[src/rtl/mem_req_queue.sv]
// mem_req_queue: buffers memory commands and write beats toward DRAM and registers DRAM responses
// Ports:
//   clk, reset                         clock, synchronous active-high reset
//   up_req_*  (valid/ready/rw/addr/tag) command stream from the core/cache top level
//   up_data_* (valid/ready/bits/mask)   write-beat stream from the top level
//   dn_req_*                            in-order command stream to DRAM
//   dn_data_* (+offset)                 released write beats to DRAM, tagged with beat index
//   dn_resp_*                           DRAM responses (no backpressure)
//   up_resp_*                           one-cycle registered copy of the DRAM responses
module mem_req_queue #(
    parameter int ADDR_BITS  = 28,
    parameter int TAG_BITS   = 5,
    parameter int DATA_BITS  = 128,
    parameter int CMD_DEPTH  = 4,
    parameter int DATA_DEPTH = 8,
    parameter int BEATS      = 4
) (
    input  logic                   clk,
    input  logic                   reset,
    input  logic                   up_req_valid,
    output logic                   up_req_ready,
    input  logic                   up_req_rw,
    input  logic [ADDR_BITS-1:0]   up_req_addr,
    input  logic [TAG_BITS-1:0]    up_req_tag,
    input  logic                   up_data_valid,
    output logic                   up_data_ready,
    input  logic [DATA_BITS-1:0]   up_data_bits,
    input  logic [DATA_BITS/8-1:0] up_data_mask,
    output logic                   dn_req_valid,
    input  logic                   dn_req_ready,
    output logic                   dn_req_rw,
    output logic [ADDR_BITS-1:0]   dn_req_addr,
    output logic [TAG_BITS-1:0]    dn_req_tag,
    output logic                   dn_data_valid,
    input  logic                   dn_data_ready,
    output logic [DATA_BITS-1:0]   dn_data_bits,
    output logic [DATA_BITS/8-1:0] dn_data_mask,
    output logic [1:0]             dn_data_offset,
    input  logic                   dn_resp_valid,
    input  logic [TAG_BITS-1:0]    dn_resp_tag,
    input  logic [DATA_BITS-1:0]   dn_resp_data,
    output logic                   up_resp_valid,
    output logic [TAG_BITS-1:0]    up_resp_tag,
    output logic [DATA_BITS-1:0]   up_resp_data
);
    localparam int MW  = DATA_BITS / 8;
    localparam int CAW = $clog2(CMD_DEPTH);
    localparam int CCW = CAW + 1;
    localparam int DAW = $clog2(DATA_DEPTH);
    localparam int DCW = DAW + 1;
    localparam logic [DCW-1:0] BEATS_W = DCW'(BEATS);

    logic                 r_cmd_rw   [CMD_DEPTH];
    logic [ADDR_BITS-1:0] r_cmd_addr [CMD_DEPTH];
    logic [TAG_BITS-1:0]  r_cmd_tag  [CMD_DEPTH];
    logic [CAW-1:0]       r_cmd_wr, r_cmd_rd;
    logic [CCW-1:0]       r_cmd_count;

    logic [DATA_BITS-1:0] r_dat_bits [DATA_DEPTH];
    logic [MW-1:0]        r_dat_mask [DATA_DEPTH];
    logic [DAW-1:0]       r_dat_wr, r_dat_rd;
    logic [DCW-1:0]       r_dat_count;
    // beats already owned by issued write commands but not yet sent
    logic [DCW-1:0]       r_released;
    logic [1:0]           r_offset;

    logic                 r_resp_valid;
    logic [TAG_BITS-1:0]  r_resp_tag;
    logic [DATA_BITS-1:0] r_resp_data;

    logic           w_cmd_empty, w_dat_empty, w_head_rw;
    logic           w_cmd_push, w_cmd_pop, w_dat_push, w_dat_pop;
    logic [DCW-1:0] w_unclaimed;

    assign w_cmd_empty = (r_cmd_count == '0);
    assign w_dat_empty = (r_dat_count == '0);
    assign w_head_rw   = r_cmd_rw[r_cmd_rd];
    assign w_unclaimed = r_dat_count - r_released;

    assign up_req_ready  = (r_cmd_count != CCW'(CMD_DEPTH));
    assign up_data_ready = (r_dat_count != DCW'(DATA_DEPTH));

    // a write waits at the head until a full burst of unowned beats is buffered
    assign dn_req_valid = !w_cmd_empty && (!w_head_rw || w_unclaimed >= BEATS_W);
    assign dn_req_rw    = !w_cmd_empty && w_head_rw;
    assign dn_req_addr  = w_cmd_empty ? '0 : r_cmd_addr[r_cmd_rd];
    assign dn_req_tag   = w_cmd_empty ? '0 : r_cmd_tag[r_cmd_rd];

    assign dn_data_valid  = !w_dat_empty && (r_released != '0);
    assign dn_data_bits   = w_dat_empty ? '0 : r_dat_bits[r_dat_rd];
    assign dn_data_mask   = w_dat_empty ? '0 : r_dat_mask[r_dat_rd];
    assign dn_data_offset = r_offset;

    assign up_resp_valid = r_resp_valid;
    assign up_resp_tag   = r_resp_tag;
    assign up_resp_data  = r_resp_data;

    assign w_cmd_push = up_req_valid && up_req_ready;
    assign w_cmd_pop  = dn_req_valid && dn_req_ready;
    assign w_dat_push = up_data_valid && up_data_ready;
    assign w_dat_pop  = dn_data_valid && dn_data_ready;

    always_ff @(posedge clk) begin
        if (w_cmd_push) begin
            r_cmd_rw[r_cmd_wr]   <= up_req_rw;
            r_cmd_addr[r_cmd_wr] <= up_req_addr;
            r_cmd_tag[r_cmd_wr]  <= up_req_tag;
        end
        if (w_dat_push) begin
            r_dat_bits[r_dat_wr] <= up_data_bits;
            r_dat_mask[r_dat_wr] <= up_data_mask;
        end
    end

    always_ff @(posedge clk) begin
        if (reset) begin
            r_cmd_wr     <= '0;
            r_cmd_rd     <= '0;
            r_cmd_count  <= '0;
            r_dat_wr     <= '0;
            r_dat_rd     <= '0;
            r_dat_count  <= '0;
            r_released   <= '0;
            r_offset     <= '0;
            r_resp_valid <= 1'b0;
            r_resp_tag   <= '0;
            r_resp_data  <= '0;
        end else begin
            if (w_cmd_push) r_cmd_wr <= r_cmd_wr + 1'b1;
            if (w_cmd_pop)  r_cmd_rd <= r_cmd_rd + 1'b1;
            if (w_dat_push) r_dat_wr <= r_dat_wr + 1'b1;
            if (w_dat_pop)  r_dat_rd <= r_dat_rd + 1'b1;
            r_cmd_count  <= r_cmd_count + CCW'(w_cmd_push) - CCW'(w_cmd_pop);
            r_dat_count  <= r_dat_count + DCW'(w_dat_push) - DCW'(w_dat_pop);
            r_released   <= r_released + ((w_cmd_pop && w_head_rw) ? BEATS_W : '0) - DCW'(w_dat_pop);
            r_offset     <= r_offset + 2'(w_dat_pop);
            r_resp_valid <= dn_resp_valid;
            if (dn_resp_valid) begin
                r_resp_tag  <= dn_resp_tag;
                r_resp_data <= dn_resp_data;
            end
        end
    end
endmodule

[config.mk]
export PLATFORM = ihp-sg13g2
export DESIGN_NAME = mem_req_queue
export DESIGN_NICKNAME = d
export VERILOG_FILES = /design/src/rtl/mem_req_queue.sv
export SDC_FILE = /design/constraint.sdc
export NUM_CORES = 1
export LEC_CHECK = 0
export ABC_AREA = 1
export BUFFER_PORTS_ARGS = -buffer_cell sg13g2_buf_1
export CAP_MARGIN = 20
export CORE_MARGIN = 20
export CORE_UTILIZATION = 35
export CTS_BUF_LIST = sg13g2_buf_16
export DETAILED_ROUTE_END_ITERATION = 8
export PLACE_DENSITY = 0.57
export SLEW_MARGIN = 20
export SYNTH_ARGS = -nofsm -noshare
export SYNTH_HDL_FRONTEND = slang
export SYNTH_SLANG_ARGS = --single-unit
[constraint.sdc]
create_clock -name clk -period 1.1 [get_ports clk]
set_input_delay 0.055 -clock clk [delete_from_list [all_inputs] [get_ports clk]]
set_output_delay 0.055 -clock clk [all_outputs]
set_load 0.01 [all_outputs]
==> metrics, run 1 <==
first-pass GRT wire length=463000 um; root buf cell=buf_16; Post-Place Cells=10500; xor-xnor portion of the synthesized cell area=0.114%; Max Slew Vio Count=0; reg-to-reg slack, setup=-510 ps; crit share post-route=156%; via count=61300; Initial Utilization=35.2%; vias in the first global route=63100; vias per std cell=5.42; Fillers=20300; max-fanout violation count=1; number of synthesized register bits=1450; most frequent cell after synthesis=o21ai_1; Hold Path Sink=r_dat_wr[1]$_SDFFE_PP0P_; Netlist cell types=31; Pre-antenna DRT Iters=5; Worst-Skew Late Latency=460 ps; n_taps=0; Simple-Gate Fraction of Synth Area=10.6%; Seq/Total Area, Yosys=55.7%; Max Used Layer=Metal5; Post-synth top cells=o21ai_1, nand2_1, dfrbpq_1; top post-synthesis cells by area=dfrbpq_1, o21ai_1, nand2_1; FP Rows=159; min Tclk post-route=1710 ps; status=complete, but fails checks; Final GP Congestion=0.624; setup ws final=-612 ps; total gr overflow=0; Setup Viol. Count Final=1538; share of cells above drive strength 1=14.5%; largest net degree at the start of global routing=17; multi-input logic area=0.0439 sq mm; RSZ-0062 raised after global routing=yes; worst reg2reg endpoint=r_dat_mask[1][5]$_DFFE_PP_; die width=644 um; Hold Crit Start=up_data_valid; fmax=584 MHz; Metal2 wire length=162000 um; Final Skew=16.6 ps; Metal4 wire length=9320 um; CTS Buffer Depth=4; WHS=53.7 ps; die area=0.414 sq mm; CP max FO=8; H-tree depth=5; CP Capture Type=primary output; number of hold-repair buffers added at the cts stage=486; mux cell area share after synthesis=4.10%; Die Height=644 um; Yosys top cell area share=55.7%; worst hold stages=7; DP HPWL=230000 um; Placeable Area=0.363 sq mm; Pleak=13000 nW; pre-CTS setup slack=-1010 ps; initial antenna violation count=3; main combinational cell family by area after synthesis=compound AO/OA/AOI/OAI gates; cell taking the most area after synthesis=dfrbpq_1; CTS Buf Count=231; total wire length=311000 um; Reg2Reg Launch Point=r_dat_count[0]$_SDFF_PP0_; Synth Flop Type=dfrbpq_1; syn_area_per_cell=16.1 sq um; Crit Path Class=reg2out; DRC viols=0; crit-path max cell delay=210 ps; worst-margin pin slew=281 ps; I/O Pins=636; Worst path slowest cell=dfrbpq_2; Metal3 Wirelength=140000 um; Pwr Density=1100 mW/mm^2; compound-gate portion of the synthesized area=18.2%; Buffers on Ports=635; required time worst endpoint=1040 ps; area grow syn2layout=39.1%; Setup TNS=-489810 ps; most used cell, CP=buf_8; DR WL/cell=27.5 um; final net count=11600; Max-cap violations=0; Final Non-Filler Cells=11300; HP Class=in2reg; sequential cell area=0.0710 sq mm; Worst EP arrival=1660 ps; initial drt markers=2862; VDD IR-drop max=0.0560 V; post-synthesis instance total=7913; Max-slew headroom=88.8%; antenna-violating nets left=0; synthesis warning total=1; Final Hold Vio Count=0; Reg2Reg Depth=14; gr usage total=9.38%; CTS tree=built; cell area after synthesis=0.128 sq mm; failing checks=fanout limit, setup timing; CP Launch Type=register; CTS Sinks=1450; crit path cell chain=buf_8 -> buf_16 -> buf_8 -> buf_1 -> a21oi_1 -> o21ai_1 -> nand3_1 -> nand2_1 -> a21oi_1 -> buf_2 -> buf_8; Reg clk slew, reported paths=30 ps
final cells by class:
cell class | count | area share [%]
inverter | 1100 | 3.41
timing repair buffer | 2454 | 19.7
multi-input combinational | 4614 | 24.7
clock buffer | 241 | 6.16
sequential | 1450 | 40.0
tie | 1450 | 5.93
clock inverter | 2 | 0.0102
antenna | 1 | 0.00307
placed cells by master (no fill, tap or decap), types with 144 or more instances in the layout:
master and instances:
a21oi_2 241, nand2_1 1345, dfrbpq_1 1444, buf_1 972
buf_2 360, inv_1 1084, a21oi_1 685, o21ai_1 1462
a22oi_1 144, mux2_1 288, buf_8 365, nand3_1 186
tiehi 1450, buf_16 376, dlygate4sd3_1 486
per-stage QoR:
| stage | util (%) | power [W] | cell area (sq um) |
|---|---|---|---|
| finish | 48.9 | 0.195 | 177000 |
| global route | 48.9 | 0.204 | 177000 |
| CTS | 48.1 | 0.193 | 174000 |
| detailed placement | 41.8 | 0.139 | 152000 |
| global placement | 41.8 | 0.138 | 151000 |
| floorplan | - | 0.120 | 140000 |
worst max-delay path, delay by kind of cell (launching register included):
family,cells,cell delay (ps)
simple gates,2,130
buf+inv,6,580
flops,1,210
compound gates,3,270
routing by layer:
| metal | track usage [%] | up-vias |
|---|---|---|
| Metal5 | 0.0275 | - |
| Metal4 | 0.348 | 32 |
| Metal3 | 15.5 | 1302 |
| Metal2 | 22.3 | 27800 |
| Metal1 | - | 32200 |
cell families (layout without fill, tap and decap cells):
| logic type | Yosys count | count (layout) |
|---|---|---|
| mux | 288 | 288 |
| other cells | 1 | 1451 |
| compound gates | 2532 | 2532 |
| xor+xnor | 10 | 10 |
| buf+inv | 1848 | 3797 |
| simple gates | 1784 | 1784 |
| flops | 1450 | 1450 |
repair_timing:
action | in CTS | in global routing
resized for setup | 558 | 383
gates cloned | 0 | 0
endpoints found under the hold margin | 1450 | 3
endpoints found under the setup margin | 1477 | 1525
setup buffers | 43 | 36
pin swaps | 102 | 154
worst max path at each step:
stage	start	to
after CTS	register	dn_data_mask[13]
after global routing	register	dn_data_bits[5]
after global placement	r_dat_count[1]$_SDFF_PP0_	r_dat_bits[1][80]$_DFFE_PP_
final	register	dn_data_bits[69]
after floorplan	r_dat_count[3]$_SDFF_PP0_	r_dat_count[2]$_SDFF_PP0_
after detailed placement	r_dat_count[1]$_SDFF_PP0_	r_dat_bits[1][58]$_DFFE_PP_
registers in the layout (all words and copies together) (netlist names), 3 cells and up, named ones only:
register / count
r_cmd_tag: 20
r_dat_wr: 3
r_cmd_addr: 112
r_cmd_count: 3
r_dat_rd: 3
r_cmd_rw: 4
r_dat_mask: 128
r_dat_count: 4
up_resp_data: 128
r_released: 4
up_resp_tag: 5
r_dat_bits: 1024
where the power goes:
group	internal, W	switching [W]
Sequential	0.0920	0.00353
Clock	0.0319	0.0167
Combinational	0.0234	0.0273
Power figures use the tool's default switching activity.
==> inputs of run 2 (changes only) <==
--- a/config.mk
+++ b/config.mk
@@ -8,11 +8,13 @@
 export ABC_AREA = 1
 export BUFFER_PORTS_ARGS = -buffer_cell sg13g2_buf_1
 export CAP_MARGIN = 20
+export CORE_ASPECT_RATIO = 1.75
 export CORE_MARGIN = 20
 export CORE_UTILIZATION = 35
 export CTS_BUF_LIST = sg13g2_buf_16
 export DETAILED_ROUTE_END_ITERATION = 8
 export PLACE_DENSITY = 0.57
+export RECOVER_POWER = 100
 export SLEW_MARGIN = 20
 export SYNTH_ARGS = -nofsm -noshare
 export SYNTH_HDL_FRONTEND = slang
==> run 2 against run 1 <==
- largest cell class unchanged
- global-route usage shrank 0.073 points
- non-clock buffer count decreased by 147
- maximum frequency grew 0.46%
- total power is essentially flat
- clock-buffer cell count is 7 lower
- the flow finishes with violations (setup timing)
- via count is 0.21% lower
- cell area is 1.5% lower
==> metrics, run 2 (synthesis gave the netlist of run 1 again) <==
worst-margin pin slew=337 ps (was 281 ps); min Tclk post-route=1700 ps (was 1710 ps); cell family with most CP delay=buffers and inverters (unchanged); HP Class=in2reg (unchanged); total wire length=311000 um (about the same); largest net degree at the start of global routing=9 (was 17); crit share post-route=155% (was 156%); CTS Buf Count=223 (was 231); commonest non-fill, non-tap cell in the layout=o21ai_1 (unchanged); max reg flops=1024 (unchanged); FP Rows=210 (was 159); Pwr Density=1120 mW/mm^2 (was 1100 mW/mm^2); die width=496 um (was 644 um); WP buf/inv=8 (was 6); crit-path max cell delay=220 ps (was 210 ps); Max-cap violations=0 (unchanged); Crit Path Class=reg2out (unchanged); n_taps=0 (unchanged); CP Capture Type=primary output (unchanged); most frequent cells in the layout=o21ai_1, tiehi, dfrbpq_1 (unchanged); total gr overflow=0 (unchanged); I/O Pins=636 (unchanged); DP HPWL=238000 um (was 230000 um); Worst EP arrival=1650 ps (was 1660 ps); root buf cell=buf_16 (unchanged); Max-slew headroom=86.5% (was 88.8%); CP max FO=8 (unchanged); Final Hold Vio Count=0 (unchanged); design area=0.175 sq mm (was 0.177 sq mm); RSZ-0062 raised after global routing=yes (unchanged); Placeable Area=0.362 sq mm (was 0.363 sq mm); VDD IR-drop max=0.0529 V (was 0.0560 V); gr usage total=9.30% (was 9.38%); Clk pwr share=24.4% (was 24.9%); DRC viols=0 (unchanged); switch share=24.7% (was 24.4%); CTS tree=built (unchanged); Fillers=20600 (was 20300); Final Non-Filler Cells=11200 (was 11300); setup ws final=-605 ps (was -612 ps); via count=61200 (was 61300); share of cells above drive strength 1=14.4% (was 14.5%); Initial Utilization=35.2% (about the same); Final GP Congestion=0.621 (was 0.624); Max Slew Vio Count=0 (unchanged); Pint=0.147 W (about the same); vias per std cell=5.48 (was 5.42); Worst path slowest cell=dfrbpq_2 (unchanged); Metal4 wire length=11500 um (was 9320 um); Die Height=839 um (was 644 um); CTS Sinks=1450 (unchanged); antenna-violating nets left=0 (unchanged); Setup TNS=-477260 ps (was -489810 ps); vias in the first global route=61700 (was 63100); Worst-Skew Late Latency=420 ps (was 460 ps); DR WL/cell=27.9 um (was 27.5 um); # diodes=0 (was 1); most used cell, CP=buf_16 (was buf_8); multi-input logic area=0.0439 sq mm (about the same); Setup Viol. Count Final=1596 (was 1538); crit path cell chain=buf_8 -> buf_16 -> buf_16 -> buf_16 -> buf_16 -> buf_1 -> o21ai_1 -> nand3_1 -> nand2_1 -> a21oi_2 -> buf_8 -> buf_8 (was buf_8 -> buf_16 -> buf_8 -> buf_1 -> a21oi_1 -> o21ai_1 -> nand3_1 -> nand2_1 -> a21oi_1 -> buf_2 -> buf_8); final net count=11500 (was 11600); Comb power frac=26.5% (was 26.0%); initial antenna violation count=4 (was 3); CP Launch Type=register (unchanged); Pre-antenna DRT Iters=6 (was 5); fmax=587 MHz (was 584 MHz); max-fanout violation count=0 (was 1); Post-Place Cells=10500 (about the same); Pwr Total=0.195 W (about the same); area grow syn2layout=37.0% (was 39.1%); DP Area=0.151 sq mm (was 0.152 sq mm); required time worst endpoint=1040 ps (about the same); first-pass GRT wire length=458000 um (was 463000 um); sequential cell area=0.0710 sq mm (unchanged); Buffers on Ports=635 (unchanged); H-tree depth=5 (unchanged); Pleak=13100 nW (was 13000 nW); P_sw=0.0481 W (was 0.0475 W); status=complete, but fails checks (unchanged); Reg clk slew, reported paths=30 ps (about the same); initial drt markers=3308 (was 2862); Metal2 wire length=174000 um (was 162000 um); pre-CTS setup slack=-854 ps (was -1010 ps); die area=0.416 sq mm (was 0.414 sq mm); failing checks=setup timing (was fanout limit, setup timing); Metal3 Wirelength=125000 um (was 140000 um); CTS Buffer Depth=4 (unchanged); Seq pwr share=49.1% (was 49.0%); Final Skew=14.1 ps (was 16.6 ps); Biggest register=r_dat_bits (unchanged)
## run 2: cell count changes in the layout (fill, tap and decap cells not counted), sizes merged
cell / previous run / this run
inv: 1102 / 1100
antennanp: 1 / 0
buf: 2209 / 2170
dlygate4sd3: 486 / 371
## run 2: power groups by stage
| stage | Clock, W | Sequential, W | Combinational (W) |
|---|---|---|---|
| 2_1_floorplan | 0 | 0.0950 | 0.0254 |
| 4_1_cts | 0.0480 | 0.0957 | 0.0479 |
| 3_5_place_dp | 0 | 0.0962 | 0.0436 |
| 3_3_place_gp | 0 | 0.0959 | 0.0430 |
| 6_report | 0.0475 | 0.0957 | 0.0517 |
| 5_1_grt | 0.0499 | 0.0966 | 0.0571 |
## run 2: timing repair
item | CTS | global route
setup endpoints to repair | 1477 | 1502
hold buffers | 368 | 3
pin swaps | 76 | 168
gates resized for setup | 436 | 505
cloned | 0 | 0
setup buffers | 5 | 51
endpoints found under the hold margin | 1441 | 3
## run 2: final cells by class
cell class,instances,area share [%]
clock buffer,234,6.07
timing repair buffer,2307,18.7
tie,1450,6.02
sequential,1450,40.7
inverter,1100,3.47
multi-input combinational,4614,25.1
## run 2: stage by stage
stage	util (%)	hold WS (ps)
global placement	41.8	219
CTS	47.1	0.581
global route	48.3	0.325
finish	48.3	183
floorplan	-	155
detailed placement	41.8	220
## run 2: worst paths after layout
check	from	to	slack, ps	depth (start not counted)
worst min-delay path	up_data_valid	r_dat_wr[1]$_SDFFE_PP0P_	180	7
worst max-delay path	register	dn_data_bits[107]	-600	12
worst max register to register	r_dat_count[1]$_SDFF_PP0_	r_dat_bits[6][113]$_DFFE_PP_	-550	13
worst min register to register	r_cmd_addr[1][9]$_DFFE_PP_	r_cmd_addr[1][9]$_DFFE_PP_	290	2
## run 2: worst reg2reg max path, stage delays in order, from the launching register on
cell and delay (ps):
dfrbpq_2 220, inv_8 40, nand4_1 70, nand2_2 110, inv_2 70, nand2_2 70, buf_1 90, nor3_2 130
buf_2 180, buf_8 130, buf_2 110, buf_1 170, buf_1 110, o21ai_1 50
## run 2: routing by layer
metal   track usage, %  share of wire [%]  up-vias
Metal1               -                  -    31900
Metal2            24.0                 56    27800
Metal3            13.8                 40     1529
Metal4           0.283                3.7       26
Metal5               0               0.11        -
